[src/rtl/wb_debug_pkg.sv]
// Shared types and constants for the byte-stream driven Wishbone debug initiator.
package wb_debug_pkg;

  typedef enum logic [2:0] {
    StIdle,
    StAddr,
    StWdata,
    StBus,
    StRespData,
    StRespStatus
  } wb_dbg_state_e;

  localparam logic [7:0] CMD_READ_DEFAULT  = 8'h52;
  localparam logic [7:0] CMD_WRITE_DEFAULT = 8'h57;

  localparam logic [7:0] STATUS_OK      = 8'h4B;
  localparam logic [7:0] STATUS_TIMEOUT = 8'h54;

  localparam int unsigned FRAME_ADDR_BYTES = 4;
  localparam int unsigned FRAME_DATA_BYTES = 4;

endpackage

[src/rtl/wb_debug_master.sv]
// Host-driven Wishbone initiator: decodes 'R'/'W' frames, runs one classic cycle, replies on TX.
// Define WB_DEBUG_TIMEOUT_EN to abort bus cycles that see no ack within TIMEOUT_CYCLES.
module wb_debug_master
  import wb_debug_pkg::*;
#(
  parameter int unsigned ADDR_WIDTH     = 32,
  parameter int unsigned DATA_WIDTH     = 32,
  parameter int unsigned TIMEOUT_CYCLES = 1024,
  parameter logic [7:0]  CMD_READ       = CMD_READ_DEFAULT,
  parameter logic [7:0]  CMD_WRITE      = CMD_WRITE_DEFAULT
) (
  input  logic                  clk,
  input  logic                  rst,
  input  logic                  rx_valid_i,
  input  logic [7:0]            rx_data_i,
  output logic                  rx_ready_o,
  output logic                  tx_valid_o,
  output logic [7:0]            tx_data_o,
  input  logic                  tx_ready_i,
  output logic                  cyc_o,
  output logic                  stb_o,
  output logic                  we_o,
  output logic [ADDR_WIDTH-1:0] addr_o,
  output logic [DATA_WIDTH-1:0] data_o,
  input  logic                  ack_i,
  input  logic [DATA_WIDTH-1:0] data_i,
  output logic                  busy_o
);

  wb_dbg_state_e         state_q, state_d;
  logic [1:0]            cnt_q, cnt_d;
  logic                  we_q, we_d;
  logic [31:0]           addr_q, addr_d;
  logic [DATA_WIDTH-1:0] wdata_q, wdata_d;
  logic [DATA_WIDTH-1:0] rdata_q, rdata_d;
  logic [7:0]            status_q, status_d;
  logic                  tmo_expired;

`ifdef WB_DEBUG_TIMEOUT_EN
  localparam int unsigned TmoW = $clog2(TIMEOUT_CYCLES) + 1;

  logic [TmoW-1:0] tmo_q, tmo_d;

  // Held at zero outside BUS so it starts from zero on every BUS entry.
  assign tmo_d       = (state_q == StBus && !ack_i) ? tmo_q + TmoW'(1) : '0;
  assign tmo_expired = (state_q == StBus) && !ack_i && (tmo_q == TmoW'(TIMEOUT_CYCLES - 1));

  always_ff @(posedge clk) begin
    if (rst) begin
      tmo_q <= '0;
    end else begin
      tmo_q <= tmo_d;
    end
  end
`else
  logic unused_tmo;
  assign unused_tmo  = ^TIMEOUT_CYCLES;
  assign tmo_expired = 1'b0;
`endif

  always_comb begin
    state_d  = state_q;
    cnt_d    = cnt_q;
    we_d     = we_q;
    addr_d   = addr_q;
    wdata_d  = wdata_q;
    rdata_d  = rdata_q;
    status_d = status_q;
    unique case (state_q)
      StIdle: begin
        if (rx_valid_i && (rx_data_i == CMD_READ || rx_data_i == CMD_WRITE)) begin
          we_d    = (rx_data_i == CMD_WRITE);
          cnt_d   = '0;
          state_d = StAddr;
        end
      end
      StAddr: begin
        if (rx_valid_i) begin
          addr_d = {rx_data_i, addr_q[31:8]};
          cnt_d  = cnt_q + 2'd1;
          if (cnt_q == 2'(FRAME_ADDR_BYTES - 1)) begin
            cnt_d   = '0;
            state_d = we_q ? StWdata : StBus;
          end
        end
      end
      StWdata: begin
        if (rx_valid_i) begin
          wdata_d = {rx_data_i, wdata_q[DATA_WIDTH-1:8]};
          cnt_d   = cnt_q + 2'd1;
          if (cnt_q == 2'(FRAME_DATA_BYTES - 1)) begin
            cnt_d   = '0;
            state_d = StBus;
          end
        end
      end
      StBus: begin
        // Ack takes priority over a timeout expiring in the same cycle.
        if (ack_i) begin
          rdata_d  = data_i;
          status_d = STATUS_OK;
          cnt_d    = '0;
          state_d  = we_q ? StRespStatus : StRespData;
        end else if (tmo_expired) begin
          rdata_d  = '0;
          status_d = STATUS_TIMEOUT;
          cnt_d    = '0;
          state_d  = we_q ? StRespStatus : StRespData;
        end
      end
      StRespData: begin
        if (tx_ready_i) begin
          cnt_d = cnt_q + 2'd1;
          if (cnt_q == 2'(FRAME_DATA_BYTES - 1)) begin
            cnt_d   = '0;
            state_d = StRespStatus;
          end
        end
      end
      StRespStatus: begin
        if (tx_ready_i) begin
          state_d = StIdle;
        end
      end
      default: state_d = StIdle;
    endcase
  end

  always_ff @(posedge clk) begin
    if (rst) begin
      state_q  <= StIdle;
      cnt_q    <= '0;
      we_q     <= 1'b0;
      addr_q   <= '0;
      wdata_q  <= '0;
      rdata_q  <= '0;
      status_q <= STATUS_OK;
    end else begin
      state_q  <= state_d;
      cnt_q    <= cnt_d;
      we_q     <= we_d;
      addr_q   <= addr_d;
      wdata_q  <= wdata_d;
      rdata_q  <= rdata_d;
      status_q <= status_d;
    end
  end

  always_comb begin
    rx_ready_o = (state_q == StIdle) || (state_q == StAddr) || (state_q == StWdata);
    cyc_o      = (state_q == StBus);
    stb_o      = (state_q == StBus);
    we_o       = (state_q == StBus) && we_q;
    busy_o     = (state_q != StIdle);
    tx_valid_o = (state_q == StRespData) || (state_q == StRespStatus);
    tx_data_o  = 8'h00;
    if (state_q == StRespData) begin
      tx_data_o = rdata_q[{cnt_q, 3'b000} +: 8];
    end else if (state_q == StRespStatus) begin
      tx_data_o = status_q;
    end
  end

  assign addr_o = ADDR_WIDTH'(addr_q);
  assign data_o = wdata_q;

endmodule

[config.mk]
export PLATFORM = asap7
export DESIGN_NAME = wb_debug_master
export DESIGN_NICKNAME = d
export VERILOG_FILES = /design/src/rtl/wb_debug_pkg.sv /design/src/rtl/wb_debug_master.sv
export SDC_FILE = /design/constraint.sdc
export NUM_CORES = 1
export LEC_CHECK = 0
export BUFFER_PORTS_ARGS = -buffer_cell BUFx2_ASAP7_75t_R
export CAP_MARGIN = 40
export CORE_ASPECT_RATIO = 1.4
export CORE_MARGIN = 1.2
export CORE_UTILIZATION = 55
export CORNER = TC
export CTS_BUF_LIST = BUFx4_ASAP7_75t_R BUFx8_ASAP7_75t_R
export CTS_CLUSTER_DIAMETER = 40
export DETAILED_ROUTE_END_ITERATION = 8
export PLACE_DENSITY = 0.82
export SLEW_MARGIN = 10
export SYNTH_ARGS = -nofsm -noshare
export SYNTH_HDL_FRONTEND = slang
export SYNTH_SLANG_ARGS = --single-unit
[constraint.sdc]
# times in ps, capacitances in fF
create_clock -name clk -period 560 [get_ports clk]
set_input_delay 28 -clock clk [delete_from_list [all_inputs] [get_ports clk]]
set_output_delay 28 -clock clk [all_outputs]
set_load 10 [all_outputs]
# After elaboration in Yosys (flattened, before gate mapping)
# Index checks and enable logic that the tools add are counted.
dict set report word_totals {
  input_bits 45
  ff_bits 110
  output_inout_bits 78
  word_cells 65
}
dict set report classes {
  reduce_logical 16
  addsub 1
  n_eq_ne 18
  shift 1
  muxes 22
}
# operator count
set op_table {}
lappend op_table {{32-bit two-way mux} 1}
lappend op_table {{32-bit by 6-bit variable part select with 8-bit output} 1}
lappend op_table {{3-bit two-way mux} 9}
lappend op_table {{8-bit two-way mux} 3}
lappend op_table {{3-bit case mux with 6 select lines} 1}
lappend op_table {{8-bit by 7-bit == test with 1-bit output, second input constant} 2}
lappend op_table {{2-bit inequality test, second input constant} 8}
lappend op_table {{2-bit two-way mux} 5}
lappend op_table {{9-bit AND reduction} 1}
lappend op_table {{2-bit case mux with 4 select lines} 1}
lappend op_table {{2-bit AND reduction} 4}
lappend op_table {{3-bit by 2-bit == test with 1-bit output, second input constant} 2}
lappend op_table {{3-bit == test, second input constant} 2}
lappend op_table {{5-bit AND reduction} 1}
lappend op_table {{1-bit logical OR} 4}
lappend op_table {{2-bit by 1-bit inequality test with 1-bit output, second input constant} 2}
lappend op_table {{4-bit nonzero test} 1}
lappend op_table {{3-bit by 1-bit == test with 1-bit output, second input constant} 1}
lappend op_table {{3-bit logical NOT} 1}
lappend op_table {{3-bit nonzero test} 1}
lappend op_table {{2-bit by 1-bit adder with 2-bit output, second input constant} 1}
lappend op_table {{2-bit == test, second input constant} 1}
lappend op_table {{1-bit logical AND} 2}
lappend op_table {{1-bit two-way mux} 2}
lappend op_table {{2-bit OR reduction} 1}

# Longest topological paths before layout
# Gate-level depths: netlist (run 1).
dict set report logic_depth {
  depth_word 5
  depth_mapped 8
  depth_no_buf 6
}

# Worst setup path after synthesis (run 1)
# OpenSTA, ideal clock, no wires.
dict set report synth_path {
  kind {register to register}
  start {register state_q[2]}
  end {register state_q[0]}
  slack_ps 287.0
  arrival_ps 253.5
  stages_incl_launch_ff 6
  period_less_slack_ps 273.0
  setup_ps 19.5
  path_buffers 1
  required_time_ps 540.5
  cell_sequence {DFFHQNx1 -> BUFx8 -> AND3x1 -> OA21x2 -> AO31x2 -> AO211x2}
}
dict set report synth_via {
  elab_chain_cells 3
}
# element line
set synth_lines {}
lappend synth_lines {{start: declaration} wb_debug_master.sv:30} ;# wb_dbg_state_e state_q, state_d;
lappend synth_lines {{start signal: assignment} wb_debug_master.sv:131} ;# state_q <= StIdle;
lappend synth_lines {{start signal: assignment} wb_debug_master.sv:139} ;# state_q <= state_d;
lappend synth_lines {{3-bit == test (tied with other cells)} wb_debug_master.sv:69} ;# unique case (state_q)
lappend synth_lines {{2-bit inequality test (no line) or 2-bit by 1-bit inequality test with 1-bit output (tied branches)} --}
lappend synth_lines {{9-bit AND reduction (no line)} --}
# Parallel ways exist; a longest one is shown, timed or not.
# A chain may end at the register's enable or synchronous reset.

# Worst setup path in the final report (run 1)
dict set report layout_path {
  start {register cnt_q[0]}
  end {output port tx_data_o[3]}
}
dict set report layout_via {
  elab_chain_cells 2
}
# element line
set layout_lines {}
lappend layout_lines {{start: declaration} wb_debug_master.sv:31} ;# logic [1:0] cnt_q, cnt_d;
lappend layout_lines {{start signal: assignment} wb_debug_master.sv:140} ;# cnt_q <= cnt_d;
lappend layout_lines {{32-bit by 6-bit variable part select with 8-bit output} wb_debug_master.sv:158} ;# tx_data_o = rdata_q[{cnt_q, 3'b000} +: 8];
lappend layout_lines {{8-bit two-way mux} wb_debug_master.sv:157} ;# if (state_q == StRespData) begin
lappend layout_lines {{end: declaration} wb_debug_master.sv:18} ;# output logic [7:0] tx_data_o,
# Every way passes these cells.

==> results of run 1 <==
## what timing repair did
item,in CTS,in global routing
hold buffers,42,0
hold endpoints to repair,43,0
setup buffers,0,0
endpoints found under the setup margin,0,0
## worst min-delay path, cell delays in order
cell and delay, ps:
BUFx2 15, BUFx2 17, OA211x2 30
## through the flow
| step | power (mW) | instances |
|---|---|---|
| after global routing | 0.777 | 770 |
| after detailed placement | 0.639 | 712 |
| after floorplan | 0.593 | 531 |
| after global placement | 0.636 | 712 |
| after CTS | 0.757 | 770 |
| final | 0.755 | 770 |
## metal layers
metal | track usage (%) | share of wire, % | wire, um | vias to the layer above
M3 | 19.5 | 52 | 710 | 271
M2 | 18.0 | 34 | 466 | 2647
M5 | 3.57 | 4.8 | 66 | 0
M4 | 3.61 | 9.3 | 128 | 74
M6 | 0 | 0 | 0 | 0
M7 | 0 | 0 | 0 | -
M1 | - | - | - | 2043
## power groups by stage
stage	Sequential (mW)	Clock, mW	Combinational, mW
after floorplan	0.289	0	0.304
after global placement	0.305	0	0.331
after detailed placement	0.306	0	0.334
after CTS	0.295	0.121	0.340
after global routing	0.298	0.127	0.352
final	0.296	0.120	0.340
## layout make-up
| type | count | area share (%) |
|---|---|---|
| multi-input cells | 293 | 37.5 |
| flip-flops and latches | 102 | 36.4 |
| repair buffers | 170 | 15.4 |
| inverters | 93 | 5.18 |
| well taps | 96 | 3.43 |
| clock buffers | 10 | 1.34 |
| clock inverters | 6 | 0.803 |
## cell usage in the layout (no fill, tap or decap), drive strengths merged, types with 3 or more instances in the layout
cell	n
AOI21	4
OR2	9
OA21	14
NAND2	94
AND3	9
BUF	180
AND4	6
INV	99
OA211	110
AO21	22
OR3	4
AND2	4
AOI211	3
NOR2	5
DFFHQN	102
## Yosys cell counts
library cell    n  share of area, %
AO31x2          2              0.68
XOR2x2          1              0.24
NAND2x1        93                12
OA211x2       110                19
INVx6           1              0.17
AND5x1          1              0.17
BUFx4f          1              0.17
AOI211x1        3              0.77
BUFx2          29               3.1
BUFx8           1              0.26
AND3x1          8               1.0
AND4x1          5              0.75
NOR2x1          4              0.51
INVx4           1              0.13
OR2x2           9               1.2
NOR2x2          1              0.21
OA21x2         14               2.1
AND4x2          1              0.17
INVx1          89               5.7
AO32x1          1              0.17
AO21x1         22               2.8
DFFHQNx1      102                44
AO211x2         1              0.34
BUFx6f          2              0.43
INVx2           2              0.17
AOI21x1         4              0.68
OR3x1           4              0.51
OA221x2         1              0.34
BUFx3          10               1.3
AND2x2          4              0.51
AND3x4          1              0.30
XNOR2x2         1              0.24
NAND2x2         1              0.21
NAND3x1         1              0.24
## registers in the layout (all words and copies together) (netlist names)
signal / flops
addr_o: 32
cnt_q: 2
data_o: 32
rdata_q: 32
state_q: 3
we_q: 1
## cell families after synthesis
logic type / count (synthesis) / share of synthesized area (%)
flops: 102 / 43.6
xor+xnor: 2 / 0.471
compound gates: 158 / 26.7
buf+inv: 136 / 11.4
simple gates: 133 / 17.7
## path summary, 6_finish.rpt
check,from,to,depth (start not counted)
setup / recovery,cnt_q[0],tx_data_o[3],5
hold / removal,data_i[20],rdata_q[20],3
setup reg to reg,state_q[1],rdata_q[6],8
hold reg to reg,we_q,we_q,2
==> flow_summary_export.csv, run 1 <==
group,metric,value,unit
hold_path,min_path_type,"primary input to flop",
power,swShare,42.5,%
power,power_density,9240,nW/um^2
clock_tree,cts_root_buffer,"BUFx4",
grt,first_global_vias,4933,
setup_path,cpPeakStageDelay,127,ps
sta,fin_tns_setup,0,ps
drt,drt_iter0_drc,150,
place,hpwl,1000,um
die,die_area,184,um^2
setup_path,startpoint_type,"flop",
layout,fillCellCount,636,
clock_tree,cts_tree,"done",
sta,fin_worst_skew,4.73,ps
power,vdd_drop_max,2.85,mV
synth,netlist_area,68.1,um^2
place,placed_area,76.9,um^2
die,die_w,11.8,um
layout,fin_nets,714,
power,p_seq_share,39.2,%
sta,min_period,397,ps
clock_tree,cts_buffer_depth,2,
grt,grt_use_total,9.21,%
setup_path,cp_num_buf_inv,2,
synth,synth_fp_nets,576,
clock_tree,numCtsBuffers,9,
sta,fin_crit_sh,70.9,%
setup_path,r2r_setup_slack,164,ps
power,combPwrFrac,45.0,%
setup_path,crit_family,"flip-flops",
sta,holdWs,4.82,ps
place,place_ws,176,ps
setup_path,worstPathArrival,369,ps
synth,syn_area_per_cell,0.128,um^2
clock_tree,postCtsResizedCells,0,
synth,syn_inst,531,
setup_path,path_class,"flop to output port",
clock_tree,clock-sinks,102,
synth,ys_warn_count,1,
clock_tree,clk-insertion-delay-late,66,ps
drt,post-route-drc-count,0,
sta,fmax,2520,MHz
drt,ant_nets,0,
die,std_cell_rows,48,
run,max_cap_viol_count,0,
layout,area_growth,19.9,%
sta,setup_violations,0,
clock_tree,htreeDepth,3,
setup_path,slowest_stage,"DFFHQNx1",
outcome,status,"complete, no violations",
drt,wl_per_cell,1.78,um
setup_path,path_cells,"BUFx3, NAND2x1, OA211x2, OA21x2, BUFx2",
layout,multi_input_area,30.6,um^2
die,initial_utilization,56.3,%
drt,vias_per_cell,6.54,
synth,synth_cell_types,34,
sta,finalHoldViolCount,0,
layout,seqCellArea,29.7,um^2
place,port_buffers,122,
grt,grt-ovfl-total,0,
power,clock_power_share,15.8,%
clock_tree,clk_pin_slew,32,ps
synth,synth_seq_cells,102,
drt,wl,1370,um
drt,vias,5035,
power,internal_power,434,uW
sta,grt_setup_unrepaired,"no",
drt,dr.pass1.iters,4,
power,p_leak,79.8,nW
grt,grt_start_max_net_pins,65,
layout,insertedDiodeCount,0,
die,fp.dieH,15.6,um
setup_path,setup.worst_path.end_class,"output port",
layout,final_core_util,67.5,%
die,io_pins,123,
layout,drive_above_1_share,50.1,%
die,fp.coreArea,121,um^2
sta,relSlewSlack,45.5,%
place,place_congestion,0.537,
synth,yosysSeqAreaShare,43.6,%
sta,worst_slew_pin_slew,174,ps
setup_path,cp.required,532,ps
grt,grt_pass1_wl,2240,um
layout,finish.instance_area,81.7,um^2
setup_path,crit_fanout,21,
sta,timing.final.ws_setup,163,ps
power,net-switching-power,321,uW
sta,slew_viol_final,0,
Power figures use the tool's default switching activity.
==> inputs of run 2 (changes only) <==
CORE_UTILIZATION = 51   (was 55)
PLACE_DENSITY = 0.8   (was 0.82)
clock period = 360 ps   (was 560 ps; I/O delays follow)
==> run 2 against run 1 <==
Compared with the run above:
- sequential power increased by 52%
- critical path depth unchanged
- flip-flop and latch count unchanged
- first-iteration DRC count decreased by 6.0%
- clock power increased by 55%
- wire length increased by 4.9%
- global-route usage decreased by 0.26 points
- sequential share of layout area decreased by 1.5 points
==> flow_summary_export.csv, run 2 (synthesized netlist as in run 1, its figures left out) <==
group,metric,value,unit
outcome,status,"complete, no violations",
sta,fin_worst_skew,3.93,ps
sta,finalHoldViolCount,0,
clock_tree,clk-insertion-delay-late,65,ps
place,port_buffers,122,
clock_tree,clk_pin_slew,29,ps
grt,grt_pass1_wl,2340,um
drt,post-route-drc-count,0,
setup_path,worstPathArrival,327,ps
clock_tree,cts_root_buffer,"BUFx4",
drt,wl_per_cell,1.77,um
clock_tree,cts_tree,"done",
sta,slew_viol_final,0,
setup_path,path_cells,"NOR2x2, NAND2x1, INVx1, BUFx3, BUFx2",
clock_tree,numCtsBuffers,9,
sta,fin_crit_sh,95.9,%
clock_tree,clock-sinks,102,
grt,first_global_vias,5026,
layout,area_growth,24.9,%
drt,dr.pass1.iters,3,
run,max_cap_viol_count,0,
sta,timing.final.ws_setup,14.9,ps
layout,fillCellCount,691,
place,place_congestion,0.525,
grt,grt_start_max_net_pins,61,
setup_path,path_class,"flop to output port",
layout,finish.instance_area,85.1,um^2
layout,mostFrequentLayoutCell,"BUFx2",
clock_tree,htreeDepth,3,
hold_path,min_path_type,"primary input to flop",
drt,vias,5186,
drt,wl,1440,um
drt,drt_iter0_drc,141,
die,die_w,12.2,um
drt,vias_per_cell,6.36,
power,power_density,13900,nW/um^2
die,fp.dieH,16.1,um
place,placed_area,77.4,um^2
die,die_area,196,um^2
drt,ant_nets,0,
setup_path,setup.worst_path.end_class,"output port",
setup_path,crit_fanout,19,
setup_path,slowest_stage,"DFFHQNx1",
grt,grt_use_total,8.95,%
setup_path,cp.required,342,ps
die,initial_utilization,51.9,%
die,io_pins,123,
setup_path,startpoint_type,"flop",
sta,grt_setup_unrepaired,"no",
grt,grt-ovfl-total,0,
sta,relSlewSlack,62.4,%
power,vdd_drop_max,4.94,mV
clock_tree,cts_post_setup_buffers_inserted,0,
setup_path,cpPeakStageDelay,96,ps
sta,fin_tns_setup,0,ps
layout,fin_nets,755,
power,p_leak,83.3,nW
place,place_ws,51.6,ps
sta,fmax,2900,MHz
sta,setup_violations,0,
die,fp.coreArea,131,um^2
layout,drive_above_1_share,53.1,%
sta,worst_slew_pin_slew,120,ps
sta,min_period,345,ps
layout,insertedDiodeCount,0,
die,std_cell_rows,50,
place,hpwl,1030,um
layout,final_cell_mix,"BUFx2 (201), OA211x2 (110), DFFHQNx1 (101)",
clock_tree,cts_buffer_depth,2,
-- run 2: through the flow --
stage / power (mW) / hold WS [ps] / std cells / util, %
finish: 1.18 / 4.29 / 815 / 64.9
global route: 1.22 / 0.445 / 815 / 64.9
CTS: 1.19 / 0.587 / 811 / 64.7
detailed placement: 0.999 / 41.3 / 720 / 59.0
global placement: 0.994 / 41.3 / 720 / 59.0
floorplan: 0.923 / 12.7 / 531 / -
-- run 2: area by class of cell --
class	instances	area, um^2	share of cell area, %
Tap cell	100	2.92	3.42
Clock inverter	4	0.554	0.651
Multi-Input combinational cell	293	30.6	36.0
Sequential cell	102	29.8	34.9
Inverter	93	4.23	4.97
Clock buffer	12	1.37	1.61
Timing Repair Buffer	211	15.7	18.4
-- run 2: worst paths after layout --
kind / start / endpoint / slack (ps) / cells past startpoint
max: state_q[0] / cyc_o / 15 / 5
min: rx_data_i[5] / data_o[29] / 4 / 3
max reg2reg: state_q[0] / data_o[17] / 47 / 5
min reg2reg: addr_o[29] / addr_o[21] / 75 / 2
-- run 2: power by group --
| group | leakage, nW | total (mW) | switching [mW] | internal (mW) |
|---|---|---|---|---|
| Clock | 2.07 | 0.186 | 0.112 | 0.0744 |
| Sequential | 22.5 | 0.450 | 0.0389 | 0.411 |
| Combinational | 58.8 | 0.549 | 0.343 | 0.205 |
| Total | 83.3 | 1.18 | 0.494 | 0.691 |
-- run 2: worst max-delay path: cells and delay by family, from the launching register on --
family,cells,cell delay [ps]
and+or+nand+nor,2,51
buffers and inverters,3,111
DFF,1,96
-- run 2: repair_timing --
action | 4_1_cts | 5_1_grt
hold buffers | 75 | 4
gates resized for setup | 0 | 1
endpoints found under the setup margin | 0 | 2
hold endpoints to repair | 43 | 4
-- run 2: routing by layer --
metal	track usage [%]	wire (um)	vias to the layer above
M5	2.59	44	0
M1	-	-	2125
M4	3.40	147	62
M7	0	0	-
M2	18.3	497	2726
M3	19.1	750	273
M6	0	0	0
==> inputs of run 3 (changes only) <==
GPL_TIMING_DRIVEN = 0   (was unset)
==> run 3 against run 2 <==
Compared with the run above:
- register-to-register slack gained 27 ps
- cell area grew 3.1%
- hold slack lost 0.74 ps
- wire length grew 7.0%
- critical path depth grew 3
- clock skew grew 0.92 ps
- critical endpoint is now stb_o
- largest cell class unchanged
- highest routed layer unchanged
==> flow_summary_export.csv, run 3 (synthesized netlist as in run 1, its figures left out) <==
group,metric,value,unit
clock_tree,cts_buffer_depth,2,
drt,vias,5459,
clock_tree,cts_tree,"done",
die,die_w,12.2,um
hold_path,hold_start,"rx_data_i[3]",
die,fp.coreArea,131,um^2
grt,use_m4,3.18,%
clock_tree,clk_pin_slew,31,ps
place,dp_cells,752,
hold_path,min_path_type,"primary input to flop",
die,std_cell_rows,50,
grt,grt-ovfl-total,0,
grt,first_global_vias,5333,
power,vdd_drop_max,4.38,mV
power,p_leak,87.4,nW
layout,fillCellCount,702,
layout,final_cell_mix,"BUFx2 (231), OA211x2 (110), DFFHQNx1 (102)",
drt,vias_per_cell,6.41,
power,finalPower,1.20,mW
place,place_congestion,0.542,
setup_path,path_class,"flop to output port",
die,fp.dieH,16.1,um
place,hpwl,1160,um
sta,min_period,344,ps
clock_tree,cts_root_buffer,"BUFx4",
setup_path,crit_fanout,11,
drt,drt_iter0_drc,126,
setup_path,r2r_end,"state_q[0]",
layout,insertedDiodeCount,0,
outcome,status,"complete, no violations",
die,io_pins,123,
drt,post-route-drc-count,0,
sta,fin_crit_sh,95.6,%
drt,ant_nets,0,
sta,grt_setup_unrepaired,"no",
setup_path,cp.required,342,ps
grt,m2_usage,18.5,%
sta,fmax,2910,MHz
drt,wl_per_cell,1.81,um
sta,fin_tns_setup,0,ps
grt,m3_usage,21.4,%
sta,holdWs,3.55,ps
place,place_ws,75.1,ps
setup_path,ff2ff_path_depth,6,
sta,relSlewSlack,75.5,%
clock_tree,clock-sinks,102,
layout,mostFrequentLayoutCell,"BUFx2",
hold_path,holdPathEnd,"data_o[27]",
sta,slew_viol_final,0,
place,port_buffers,121,
power,power_density,13600,nW/um^2
setup_path,worstPathArrival,326,ps
clock_tree,numCtsBuffers,9,
run,max_cap_viol_count,0,
grt,grt_use_total,9.51,%
layout,fin_nets,791,
setup_path,r2r_setup_slack,75,ps
layout,final_cell_count_no_fill,851,
die,die_area,196,um^2
sta,timing.final.ws_setup,15.8,ps
drt,wl,1540,um
layout,drive_above_1_share,55.1,%
sta,worst_slew_pin_slew,78.3,ps
setup_path,reg2reg_from,"state_q[2]",
sta,fin_worst_skew,4.85,ps
hold_path,holdPathStages,3,
clock_tree,htreeDepth,3,
grt,grt_busiest_layer,"M3",
grt,grt_start_max_net_pins,18,
die,initial_utilization,51.9,%
setup_path,setup.worst_path.end_class,"output port",
setup_path,startpoint_type,"flop",
clock_tree,clk-insertion-delay-late,67,ps
layout,area_growth,28.8,%
drt,dr.pass1.iters,4,
sta,finalHoldViolCount,0,
grt,grt_pass1_wl,2460,um
sta,setup_violations,0,
run 3: worst max path at each step:
stage / from / endpoint / slack, ps / depth (start not counted)
global route: state_q[1] / stb_o / 3 / 8
CTS: state_q[1] / stb_o / 7 / 8
finish: state_q[1] / stb_o / 16 / 8
floorplan: state_q[2] / state_q[0] / 87 / 5
detailed placement: state_q[2] / state_q[0] / 75 / 6
global placement: state_q[2] / state_q[0] / 78 / 6
run 3: layout make-up:
class	instances	area, um^2	share of cell area, %
multi-input combinational	293	30.6	34.9
sequential	102	29.7	33.9
timing repair buffer	204	14.9	17.0
inverter	93	4.21	4.80
buffer	43	3.57	4.07
tap	100	2.92	3.32
clock buffer	10	1.02	1.16
clock inverter	6	0.773	0.881
run 3: what timing repair did:
| item | 4_1_cts | 5_1_grt |
|---|---|---|
| resized for setup | 0 | 1 |
| setup buffers | 0 | 1 |
| hold buffers | 78 | 4 |
| setup endpoints to repair | 0 | 1 |
| endpoints found under the hold margin | 43 | 4 |
run 3: per-stage QoR:
step	instance area [um^2]	util, %
global placement	79.9	60.9
floorplan	68.1	-
detailed placement	79.9	60.9
finish	87.8	66.9
global route	87.8	66.9
CTS	87.4	66.6
run 3: per-layer routing:
metal	wire length, um	up-vias
M7	0	-
M6	0	0
M5	49	0
M4	141	64
M3	814	318
M2	534	2880
M1	-	2197
run 3: worst max-delay path, cell delays in order (launching register included):
cell and delay (ps):
DFFHQNx1 63, BUFx6f 28, NOR2x2 17, NAND2x1 19, INVx1 18, BUFx3 31, BUFx4f 29, BUFx2 23
BUFx3 28
run 3: power breakdown:
group	switching (mW)	leakage, nW	internal [mW]
Sequential	0.0260	22.5	0.411
Combinational	0.363	63.0	0.221
Clock	0.117	1.86	0.0594
Total	0.507	87.4	0.691
